## src/rtl/onehotclk_async_write_ctrl_pkg.sv

```systemverilog
// Shared one-hot-clock definitions: FSM encodings and counter width.
// The read-side control imports the same package, so the encodings stay in step.
package onehotclk_async_write_ctrl_pkg;

  localparam int CNT_W = 4;

  typedef logic [CNT_W-1:0] ohc_cnt_t;

  typedef enum logic [1:0] {
    ST_IDLE   = 2'd0,
    ST_WAKE   = 2'd1,
    ST_ACTIVE = 2'd2,
    ST_HOLD   = 2'd3
  } ohc_state_e;

  // Write side may run its clock unless one-hot DFT mode is selecting the read clock.
  function automatic logic dft_ok_w(input logic one_hot_enable, input logic tp);
    return !one_hot_enable || tp;
  endfunction

  // Reload value for a cycle budget; a zero budget never loads the counter.
  function automatic ohc_cnt_t cnt_load(input int unsigned cycles);
    return (cycles == 0) ? '0 : ohc_cnt_t'(cycles - 1);
  endfunction

endpackage

```

## src/rtl/onehotclk_async_write_ctrl.sv

```systemverilog
// Write-side clock-gate control for an async FIFO: wakes the write clock on
// demand, accepts writes once awake, and holds the clock briefly after traffic stops.
module onehotclk_async_write_ctrl
  import onehotclk_async_write_ctrl_pkg::*;
#(
  parameter int unsigned WAKE_CYCLES = 2,
  parameter int unsigned HOLD_CYCLES = 4
) (
  input  logic nvdla_core_clk,
  input  logic nvdla_core_rstn,
  input  logic wr_req,
  output logic wr_ready,
  input  logic one_hot_enable,
  input  logic tp,
  output logic enable_w,
  output logic wr_idle
);

  localparam ohc_cnt_t WAKE_LOAD = cnt_load(WAKE_CYCLES);
  localparam ohc_cnt_t HOLD_LOAD = cnt_load(HOLD_CYCLES);

  ohc_state_e state, state_nxt;
  ohc_cnt_t   cnt, cnt_nxt;
  logic       dft_ok;
  logic       func_en;

  always_ff @(posedge nvdla_core_clk or negedge nvdla_core_rstn) begin
    if (!nvdla_core_rstn) begin
      state <= ST_IDLE;
      cnt   <= '0;
    end else begin
      state <= state_nxt;
      cnt   <= cnt_nxt;
    end
  end

  // DFT inputs only gate the outputs; sequencing is identical in every mode.
  always_comb begin
    state_nxt = state;
    cnt_nxt   = cnt;
    case (state)
      ST_IDLE: begin
        if (wr_req) begin
          if (WAKE_CYCLES != 0) begin
            state_nxt = ST_WAKE;
            cnt_nxt   = WAKE_LOAD;
          end else begin
            state_nxt = ST_ACTIVE;
          end
        end
      end
      ST_WAKE: begin
        if (cnt != '0) cnt_nxt   = cnt - ohc_cnt_t'(1);
        else           state_nxt = ST_ACTIVE;
      end
      ST_ACTIVE: begin
        if (!wr_req) begin
          if (HOLD_CYCLES != 0) begin
            state_nxt = ST_HOLD;
            cnt_nxt   = HOLD_LOAD;
          end else begin
            state_nxt = ST_IDLE;
          end
        end
      end
      ST_HOLD: begin
        if (wr_req)          state_nxt = ST_ACTIVE;
        else if (cnt != '0)  cnt_nxt   = cnt - ohc_cnt_t'(1);
        else                 state_nxt = ST_IDLE;
      end
      default: begin
        state_nxt = ST_IDLE;
        cnt_nxt   = '0;
      end
    endcase
  end

  // enable_w must not see wr_req: it comes from registered state and static DFT pins.
  always_comb begin
    dft_ok   = dft_ok_w(one_hot_enable, tp);
    func_en  = (state != ST_IDLE);
    enable_w = func_en && dft_ok;
    wr_ready = wr_req && dft_ok && ((state == ST_ACTIVE) || (state == ST_HOLD));
    wr_idle  = (state == ST_IDLE);
  end

endmodule

```

## config.mk

```make
export PLATFORM = ihp-sg13g2
export DESIGN_NAME = onehotclk_async_write_ctrl
export DESIGN_NICKNAME = d
export VERILOG_FILES = /design/src/rtl/onehotclk_async_write_ctrl_pkg.sv /design/src/rtl/onehotclk_async_write_ctrl.sv
export SDC_FILE = /design/constraint.sdc
export NUM_CORES = 1
export LEC_CHECK = 0
export BUFFER_PORTS_ARGS = -buffer_cell sg13g2_buf_2
export CAP_MARGIN = 25
export CORE_AREA = 18 18 81 84
export DETAILED_ROUTE_END_ITERATION = 12
export DIE_AREA = 0 0 99 102
export PLACE_DENSITY = 0.39
export RECOVER_POWER = 25
export SYNTH_ARGS = -nofsm -noshare
export SYNTH_HDL_FRONTEND = slang
export SYNTH_SLANG_ARGS = --single-unit
```

## constraint.sdc

```tcl
create_clock -name nvdla_core_clk -period 0.95 [get_ports nvdla_core_clk]
set_clock_uncertainty 0.1 [all_clocks]
set_input_delay 0.19 -clock nvdla_core_clk [delete_from_list [all_inputs] [get_ports nvdla_core_clk]]
set_output_delay 0.19 -clock nvdla_core_clk [all_outputs]
set_load 0.005 [all_outputs]
```

## Yosys cells after proc, flatten, opt, wreduce, memory -nomap -nowiden

Index checks and enable logic that the tools add are counted.

| operators by class | value |
|---|---|
| $add $sub $neg | 1 |
| multiply operators | 0 |
| divide/modulo/power cells | 0 |
| $lt $le $gt $ge | 0 |
| eq/ne operators | 8 |
| shift-type cells | 0 |
| mux-type cells | 11 |
| bitwise gates (word level) | 0 |
| reduce and logical (&&, ||, !) cells | 11 |

Operator list:

| operator | count |
|---|---|
| $mux W4 | 4 |
| $pmux W4 S4 | 1 |
| $mux W2 | 5 |
| $ne A2 B2 Y1 const B | 4 |
| $pmux W2 S4 | 1 |
| $eq A2 B2 Y1 const B | 2 |
| $reduce_and A4 Y1 | 1 |
| $reduce_bool A4 Y1 | 1 |
| $sub A4 B1 Y4 const B | 1 |
| $logic_and A1 B1 Y1 | 3 |
| $ne A3 B3 Y1 const B | 1 |
| $reduce_and A3 Y1 | 1 |
| $eq A2 B1 Y1 const B | 1 |
| $logic_not A2 Y1 | 1 |
| $logic_or A1 B1 Y1 | 2 |
| $reduce_bool A2 Y1 | 1 |
| $logic_not A1 Y1 | 1 |

| word-level totals | value |
|---|---|
| register bits | 6 |
| bits in latches | 0 |
| RAM bits | 0 |
| memory bits (read-only) | 0 |
| input bits | 5 |
| output and inout bits | 3 |
| logic and storage cells | 33 |
| memories kept | 0 |

## Longest topological paths before layout

Gate-level depths: netlist (run 1).

| logic depth | value |
|---|---|
| word-level depth | 4 |
| mapped depth | 4 |
| mapped depth without buffers | 4 |

## Worst setup path before layout (run 1)

No wires, ideal clock.

| path | value |
|---|---|
| path type | flip-flop to flip-flop |
| from | register cnt[2] |
| to | register state[1] |
| setup time | 119 ps |
| arrival time | 629 ps |
| data required time | 731 ps |
| setup slack | 102 ps |
| cell stages (with the launch flop) | 5 |
| path buffers | 0 |
| path through | dfrbpq_1 > nor3_2 > nor2b_2 > nand2_2 > mux2_1 |

| on the way | value |
|---|---|
| word-level cells in the longest chain between the ends | 3 |
| elaborated cells between the ends (all ways) | 4 |
| classes of those cells | eq/ne: 2; reduce/logical: 2 |

RTL lines:

| item | line | source |
|---|---|---|
| start, declared | onehotclk_async_write_ctrl.sv:23 | `ohc_cnt_t cnt, cnt_nxt;` |
| start signal, assigned | onehotclk_async_write_ctrl.sv:33 | `cnt <= cnt_nxt;` |
| $reduce_bool A4 Y1 * | onehotclk_async_write_ctrl.sv:53, onehotclk_async_write_ctrl.sv:68 |  |
| $ne A3 B3 Y1 (no line) / $ne A2 B2 Y1 (equally long branches) | - |  |
| $reduce_and A4 Y1 (no line) * | - |  |
| end signal, assigned | onehotclk_async_write_ctrl.sv:32 | `state <= state_nxt;` |
| end, declared | onehotclk_async_write_ctrl.sv:22 | `ohc_state_e state, state_nxt;` |

Mark *: on every way between the ends. The rest lies on a longest branch, timed or not.
A chain may end at the register's enable or synchronous reset.

## Worst setup path in the final report (run 1)

| path | value |
|---|---|
| from | register state[1] |
| to | output enable_w |

| on the way | value |
|---|---|
| word-level cells in the longest chain between the ends | 2 |

RTL lines:

| item | line | source |
|---|---|---|
| $reduce_bool A2 Y1 | onehotclk_async_write_ctrl.sv:81 | `func_en = (state != ST_IDLE);` |
| $logic_and A1 B1 Y1 | onehotclk_async_write_ctrl.sv:82 | `enable_w = func_en && dft_ok;` |
| end, declared | onehotclk_async_write_ctrl.sv:15 | `output logic enable_w,` |

No other way between the ends.

==> reports/metrics.csv, run 1 <==
stage,metric,value,unit
synthesis,yosysTopAreaCell,dfrbpq_1,
setup_path,critPathTopFamily,flip-flops,
timing,finalCritPeriodShare,92.2,%
grt,grt_max_degree,7,
setup_path,reg2reg_to,state[1]$_DFFE_PN0P_,
setup_path,worstPathRequired,0.66,ns
grt,grt_pass1_wl,1.88,mm
layout,fin_util,18.2,%
detailed_routing,avgRoutedWirePerCell,21.1,um
floorplanning,io-pin-count,8,
floorplanning,fp-row-count,17,
power,vdd_drop_max,4.82,mV
setup_path,critPathSlowestCell,dfrbpq_1,
setup_path,path_cells,nor2_2 > nor2_1 > buf_2,
synthesis,synth_fp_nets,43,
grt,grt_use_total,1.86,%
timing,period_needed,0.876,ns
synthesis,syn-instance-count,38,
layout,num-nets-final,59,
timing,max_freq,1140,MHz
synthesis,synth_compound_gate_area_share,16.8,%
setup_path,r2r_start,cnt[2]$_DFFE_PN0P_,
synthesis,synth_seq_cells,6,
timing,setup_violations,0,
power,power.static_leakage,206,nW
grt,grt_pass1_vias,326,
clocking,cts.clk_slew.worst_paths,0.04,ns
synthesis,synth.top_cell.area_share,48.7,%
setup_path,reg2reg_depth,4,
setup_path,critical_path_depth,3,
timing,hold_viol_final,0,
layout,areaGrowthSynthToFinish,21.0,%
place,hpwlAfterDp,862,um
timing,rsz0062_at_grt,no,
synthesis,syn_area,604,um^2
synthesis,seq_area_frac_synth,48.7,%
clocking,clock-sinks,6,
detailed_routing,drc,0,
place,io_buffers,7,
worst_hold_path,worstHoldStart,wr_req,
synthesis,synth_warnings,1,
setup_path,crit_path_end_kind,primary output,
floorplanning,die_area,10100,um^2
detailed_routing,routed_wl,1.10,mm
clocking,cts_root_buffer,buf_2,
clocking,numCtsBuffers,3,
worst_hold_path,hold_class,in -> reg,
setup_path,critical_path_arrival,0.59,ns
place,dp_worst_setup_slack,0.0923,ns
detailed_routing,first_pass_iters,3,
clocking,htreeDepth,1,
clocking,cts_tree,built,
detailed_routing,vias,301,
floorplanning,core-area,4010,um^2
power,p_per_area,1310,nW/um^2
detailed_routing,ant_nets,0,
layout,n_antenna_cell,0,
grt,antenna_found_initial,0,
outcome,status,finished clean,
timing,slew-limit-headroom,93.1,%
synthesis,synthMuxAreaShare,6.01,%
synthesis,synth_simple_gate_area_share,26.7,%
timing,whs,0.115,ns
detailed_routing,drt_iter0_markers,17,
setup_path,slowest_delay,0.23,ns
synthesis,ys_top_cells_by_area,"dfrbpq_1, nor2_1, mux2_1",
floorplanning,taps,0,
grt,overflow,0,
detailed_routing,viasPerCell,5.79,
floorplanning,die_h,102,um
detailed_routing,dr.max_layer_used,Metal4,
flow_run,drv_cap,0,
layout,finalInstanceArea,731,um^2
setup_path,crit_fanout,4,
place,place.gp.congestion,0.485,
timing,fin_ws,0.0742,ns
layout,layout_common_cells,"buf_2, nor2_1, dfrbpq_1, buf_1, o21ai_1",
synthesis,synth_xor_area_share,0,%
worst_hold_path,holdPathEnd,cnt[1]$_DFFE_PN0P_,
timing,worstMarginPinSlew,0.174,ns
synthesis,synth_comb_area_leader,simple AND/OR/NAND/NOR gates,
floorplanning,fp.dieW,99,um
setup_path,crit_type,reg -> out,
layout,drive_above_1_share,28.8,%
detailed_routing,wl_metal2,605,um
detailed_routing,wl_metal3,484,um
synthesis,avgSynthCellArea,15.9,um^2
clocking,hold_buffers,0,
setup_path,ff2ff_setup_slack,0.08,ns
worst_hold_path,hold_path_depth,2,
setup_path,path_buf_inv,1,
timing,maxSlewViolCount,0,
place,detailed_place.area,689,um^2
synthesis,ys_types,17,
timing,tns,0,ns
timing,drv_fanout,0,
layout,final_common_cell,buf_2,
detailed_routing,route.metal4.wl,6,um
clocking,clk_latency,0.15,ns
setup_path,startpoint_type,flop,
floorplanning,start_util,15.1,%
clocking,cts_buffer_depth,2,
flip-flops by register name, summed over array words and instances (netlist names):
name / cells
cnt: 4
state: 2
synth_stat cells, drive strengths merged:
cell / number
nor3: 2
a21oi: 2
a22oi: 2
nand3: 1
nand2: 3
nand2b: 1
inv: 2
nor2b: 3
or2: 2
mux2: 2
dfrbpq: 6
o21ai: 4
a21o: 2
nor2: 6
final cells by class:
| class | count | area (um^2) |
|---|---|---|
| clock buffer | 3 | 27.2 |
| inverter | 2 | 10.9 |
| multi-input combinational | 30 | 307 |
| sequential | 6 | 296 |
| timing repair buffer | 11 | 90.7 |
| fill | 297 | 3280 |
where the power goes:
group	switching [W]	internal, W	total [W]
logic	0.000157	0.000157	0.000314
clock network	0.0000623	0.0000621	0.000125
registers	0.0000633	0.000456	0.000519
worst max path at each step:
| stage | startpoint | to |
|---|---|---|
| after global placement | cnt[2]$_DFFE_PN0P_ | state[1]$_DFFE_PN0P_ |
| after CTS | state[1]$_DFFE_PN0P_ | wr_ready |
| after detailed placement | cnt[2]$_DFFE_PN0P_ | state[1]$_DFFE_PN0P_ |
| after global routing | state[1]$_DFFE_PN0P_ | enable_w |
| final | state[1]$_DFFE_PN0P_ | enable_w |
| after floorplan | cnt[2]$_DFFE_PN0P_ | state[1]$_DFFE_PN0P_ |
worst register-to-register path, stage delays in order, from the launching register on:
cell and delay, ns:
dfrbpq_1 0.21, nor3_2 0.11, nor2b_2 0.15, nand2_2 0.07, mux2_1 0.13
per-stage QoR:
step                power, W  instances
finish              0.000958         52
global route         0.00102         52
CTS                 0.000941         51
detailed placement  0.000818         48
global placement    0.000831         48
floorplan           0.000709         38
repair_timing:
action,CTS,global route
hold endpoints to repair,0,0
setup buffers,0,1
resized for setup,0,3
endpoints found under the setup margin,0,3
layer usage:
layer | vias to the layer above | global-route usage, %
Metal5 | - | 0
Metal4 | 0 | 0
Metal3 | 4 | 2.45
Metal2 | 133 | 5.27
Metal1 | 164 | -
cells by family (layout without fill, tap and decap cells):
logic type | count (synthesis) | in the layout
buffers and inverters | 2 | 16
AOI/OAI and AO/OA | 10 | 10
and+or+nand+nor | 18 | 18
DFF | 6 | 6
muxes | 2 | 2
No activity file was read; power rests on OpenSTA's default activity.
==> run 2, diff against run 1 <==
- RECOVER_POWER: 25 -> default
==> reports/metrics.csv, run 2 (same netlist as run 1, synthesis figures left out) <==
stage,metric,value,unit
outcome,status,finished clean,
timing,maxSlewViolCount,0,
place,place.gp.congestion,0.485,
power,pwr-share-comb,32.8,%
power,p_int,0.000676,W
clocking,cts_tree,built,
layout,multi_input_area,307,um^2
setup_path,worstPathRequired,0.66,ns
detailed_routing,routed_wl,1.10,mm
timing,rsz0062_at_grt,no,
timing,max_freq,1140,MHz
timing,finalCritPeriodShare,92.2,%
detailed_routing,ant_nets,0,
floorplanning,io-pin-count,8,
clocking,numCtsBuffers,3,
detailed_routing,wl_metal3,480,um
grt,grt_pass1_vias,326,
layout,drive_above_1_share,30.8,%
setup_path,path_cells,nor2_2 > nor2_1 > buf_2,
setup_path,crit_type,reg -> out,
grt,grt_use_total,1.86,%
power,switching_power,0.000283,W
timing,period_needed,0.876,ns
worst_hold_path,hold_class,in -> reg,
floorplanning,fp-row-count,17,
setup_path,critical_path_arrival,0.59,ns
setup_path,critPathSlowestCell,dfrbpq_1,
detailed_routing,viasPerCell,5.75,
clocking,htreeDepth,1,
detailed_routing,drc,0,
setup_path,crit_path_end_kind,primary output,
layout,top_register,cnt,
place,hpwlAfterDp,862,um
clocking,cts_root_buffer,buf_2,
floorplanning,die_area,10100,um^2
timing,drv_fanout,0,
power,power.static_leakage,206,nW
layout,final_common_cell,buf_2,
layout,largest_reg_flops,4,
layout,top_regs,"cnt (4), state (2)",
detailed_routing,vias,299,
setup_path,startpoint_type,flop,
floorplanning,taps,0,
power,p_per_area,1310,nW/um^2
layout,areaGrowthSynthToFinish,21.3,%
layout,fill_cells,296,
timing,tns,0,ns
timing,hold_viol_final,0,
timing,fin_ws,0.0743,ns
grt,grt_pass1_wl,1.88,mm
power,p_seq_share,54.2,%
floorplanning,start_util,15.1,%
detailed_routing,route.metal4.wl,6,um
flow_run,drv_cap,0,
layout,layout_common_cells,"buf_2, nor2_1, dfrbpq_1",
detailed_routing,first_pass_iters,3,
detailed_routing,drt_iter0_markers,18,
layout,num-nets-final,59,
layout,final-seq-area,296,um^2
setup_path,critPathTopFamily,flip-flops,
grt,overflow,0,
setup_path,crit_fanout,4,
place,dp_worst_setup_slack,0.0923,ns
place,io_buffers,7,
timing,setup_violations,0,
detailed_routing,avgRoutedWirePerCell,21.1,um
setup_path,slowest_delay,0.23,ns
power,netSwitchingFraction,29.5,%
clocking,clock-sinks,6,
clocking,cts.clk_slew.worst_paths,0.04,ns
grt,grt_max_degree,7,
detailed_routing,wl_metal2,610,um
floorplanning,core-area,4010,um^2
setup_path,path_buf_inv,1,
timing,slew-limit-headroom,96.1,%
floorplanning,fp.dieW,99,um
timing,worstMarginPinSlew,0.0987,ns
grt,antenna_found_initial,0,
clocking,clk_latency,0.15,ns
floorplanning,die_h,102,um
power,vdd_drop_max,4.82,mV
layout,n_antenna_cell,0,
clocking,cts_buffer_depth,2,
power,p_clk_share,13.0,%
-- run 2: cell count changes in the layout (fill, tap and decap cells not counted) --
cell	before	now
buf_1	5	4
buf_2	9	10
-- run 2: repair_timing --
item / in CTS / in global routing
setup buffers: 0 / 1
resized for setup: 0 / 3
setup endpoints to repair: 0 / 3
hold buffers: 0 / 0
-- run 2: path summary, 6_finish.rpt --
kind	from	end	slack (ns)	depth (start not counted)
setup / recovery	state[1]$_DFFE_PN0P_	enable_w	0.07	3
hold / removal	wr_req	cnt[1]$_DFFE_PN0P_	0.12	2
setup reg to reg	cnt[2]$_DFFE_PN0P_	state[1]$_DFFE_PN0P_	0.08	4
hold reg to reg	cnt[3]$_DFFE_PN0P_	cnt[3]$_DFFE_PN0P_	0.22	1
max in group asynchronous	nvdla_core_rstn	state[1]$_DFFE_PN0P_	0.56	1
min in group asynchronous	nvdla_core_rstn	state[0]$_DFFE_PN0P_	0.17	1
-- run 2: layer usage --
| layer | up-vias | GRT usage, % | share of wire (%) |
|---|---|---|---|
| Metal1 | 164 | - | - |
| Metal2 | 131 | 5.27 | 56 |
| Metal3 | 4 | 2.45 | 44 |
| Metal4 | 0 | 0 | 0.55 |
| Metal5 | - | 0 | 0 |
-- run 2: power by group through the flow --
stage                     sequential, W  combinational, W  clock, W
after floorplan                0.000510          0.000199         0
final                          0.000519          0.000315  0.000124
after global placement         0.000512          0.000319         0
after CTS                      0.000510          0.000308  0.000123
after global routing           0.000529          0.000352  0.000139
after detailed placement       0.000513          0.000305         0
-- run 2: layout make-up --
class	instances	share of cell area, %
Sequential cell	6	40.3
Inverter	2	1.49
Clock buffer	3	3.71
Timing Repair Buffer	11	12.6
Multi-Input combinational cell	30	41.8
-- run 2: per-stage QoR --
stage	power, W	instance area, um^2	util, %	hold WS [ns]	instances
after detailed placement	0.000818	689	17.2	0.213	48
after global routing	0.00102	733	18.3	0.118	52
after global placement	0.000831	689	17.2	0.216	48
after CTS	0.000941	717	17.9	0.114	51
final	0.000959	733	18.3	0.115	52
after floorplan	0.000709	604	-	0.171	38
-- run 2: worst register-to-register path, stage delays in order, from the launching register on --
cell      delay [ns]
dfrbpq_1        0.21
nor3_2          0.11
nor2b_2         0.15
nand2_2         0.07
mux2_1          0.13
==> run 3, diff against run 2 <==
- clock period: 0.95 -> 1 ns (I/O delays scaled with it)
==> reports/metrics.csv, run 3 (same netlist as run 1, synthesis figures left out) <==
stage,metric,value,unit
timing,period_needed,0.936,ns
clocking,hold_buffers,0,
layout,areaGrowthSynthToFinish,16.2,%
layout,fill_cells,301,
clocking,numCtsBuffers,3,
floorplanning,start_util,15.1,%
floorplanning,io-pin-count,8,
detailed_routing,route.metal4.wl,0,um
detailed_routing,ant_nets,0,
setup_path,critPathTopFamily,flip-flops,
clocking,htreeDepth,1,
clocking,postCtsSetupRepairBufs,0,
clocking,clock-sinks,6,
place,detailed_place.area,668,um^2
timing,drv_fanout,0,
setup_path,crit_type,reg -> out,
floorplanning,fp.dieW,99,um
detailed_routing,wl_metal2,605,um
setup_path,startpoint_type,flop,
grt,grt_max_degree,9,
detailed_routing,avgRoutedWirePerCell,24.0,um
setup_path,critPathSlowestCell,dfrbpq_2,
power,netSwitchingFraction,28.9,%
detailed_routing,drt_iter0_markers,11,
layout,top_register,cnt,
power,p_clk_share,12.4,%
setup_path,path_cells,nor2_1 > nor2_1 > buf_2,
layout,top_regs,"cnt (4), state (2)",
timing,finalCritPeriodShare,93.6,%
setup_path,critical_path_depth,3,
setup_path,path_buf_inv,1,
timing,maxSlewViolCount,0,
layout,n_antenna_cell,0,
layout,final_common_cell,buf_2,
clocking,cts_buffer_depth,2,
setup_path,crit_top_cell,nor2_1,
timing,worstMarginPinSlew,0.111,ns
timing,hold_viol_final,0,
clocking,cts.clk_slew.worst_paths,0.04,ns
layout,finalInstanceArea,702,um^2
setup_path,worstPathRequired,0.70,ns
grt,overflow,0,
detailed_routing,routed_wl,1.15,mm
outcome,status,finished clean,
power,power.static_leakage,207,nW
worst_hold_path,hold_class,in -> reg,
timing,whs,0.142,ns
detailed_routing,vias,276,
power,p_per_area,1250,nW/um^2
power,p_seq_share,58.4,%
timing,tns,0,ns
setup_path,crit_fanout,8,
setup_path,critical_path_arrival,0.64,ns
layout,num-nets-final,55,
grt,grt_pass1_wl,2.00,mm
timing,rsz0062_at_grt,no,
setup_path,reg2reg_depth,4,
floorplanning,die_h,102,um
power,switching_power,0.000253,W
clocking,cts_root_buffer,buf_2,
grt,grt_pass1_vias,320,
timing,slew-limit-headroom,95.6,%
layout,layout_common_cells,"buf_2, nor2_1, o21ai_1, dfrbpq_1",
layout,drive_above_1_share,33.3,%
setup_path,crit_path_end_kind,primary output,
worst_hold_path,hold_path_depth,2,
setup_path,ff2ff_setup_slack,0.09,ns
detailed_routing,viasPerCell,5.75,
detailed_routing,drc,0,
power,pwr-share-comb,29.1,%
place,hpwlAfterDp,902,um
setup_path,slowest_delay,0.23,ns
grt,grt_use_total,1.88,%
place,io_buffers,7,
floorplanning,core-area,4010,um^2
place,place.gp.congestion,0.483,
clocking,clk_latency,0.14,ns
timing,max_freq,1070,MHz
layout,largest_reg_flops,4,
power,p_int,0.000624,W
detailed_routing,first_pass_iters,2,
grt,antenna_found_initial,0,
floorplanning,taps,0,
power,vdd_drop_max,4.93,mV
floorplanning,die_area,10100,um^2
flow_run,drv_cap,0,
detailed_routing,wl_metal3,546,um
floorplanning,fp-row-count,17,
clocking,cts_tree,built,
timing,setup_violations,0,
-- run 3: cell count changes in the layout (fill, tap and decap cells not counted), sizes merged --
cell and change:
buf -4
-- run 3: cell type report --
type | instances | area [um^2] | share of cell area [%]
Clock buffer | 3 | 27.2 | 3.88
Inverter | 2 | 10.9 | 1.55
Multi-Input combinational cell | 30 | 303 | 43.2
Sequential cell | 6 | 298 | 42.4
Timing Repair Buffer | 7 | 63.5 | 9.04
-- run 3: timing repair --
action | CTS | global route
gates resized for setup | 2 | 1
pin swaps | 0 | 0
endpoints found under the setup margin | 2 | 2
-- run 3: worst paths after layout --
path                                       from                    to
max                        state[0]$_DFFE_PN0P_              enable_w
min                                      wr_req    cnt[1]$_DFFE_PN0P_
max reg2reg                  cnt[2]$_DFFE_PN0P_  state[1]$_DFFE_PN0P_
min reg2reg                  cnt[3]$_DFFE_PN0P_    cnt[3]$_DFFE_PN0P_
max in group asynchronous       nvdla_core_rstn    cnt[2]$_DFFE_PN0P_
min in group asynchronous       nvdla_core_rstn  state[1]$_DFFE_PN0P_
-- run 3: metal layers --
metal   share of wire [%]  global-route usage [%]  vias up
Metal4                  0                       0        0
Metal3                 47                    3.16        0
Metal1                  -                       -      155
Metal5                  0                       0        -
Metal2                 53                    4.47      121
-- run 3: power by group through the flow --
| stage | clock network, W | registers (W) | logic, W |
|---|---|---|---|
| 6_report | 0.000109 | 0.000513 | 0.000256 |
| 2_1_floorplan | 0 | 0.000484 | 0.000189 |
| 4_1_cts | 0.000115 | 0.000511 | 0.000260 |
| 3_3_place_gp | 0 | 0.000512 | 0.000254 |
| 3_5_place_dp | 0 | 0.000509 | 0.000257 |
| 5_1_grt | 0.000121 | 0.000528 | 0.000303 |
-- run 3: through the flow --
step / util [%] / power, W / setup slack, ns / std cells
CTS: 17.5 / 0.000885 / 0.0274 / 48
global placement: 16.7 / 0.000766 / 0.0974 / 45
finish: 17.5 / 0.000878 / 0.0639 / 48
floorplan: - / 0.000673 / 0.152 / 38
detailed placement: 16.7 / 0.000766 / 0.0912 / 45
global route: 17.5 / 0.000953 / 0.00530 / 48
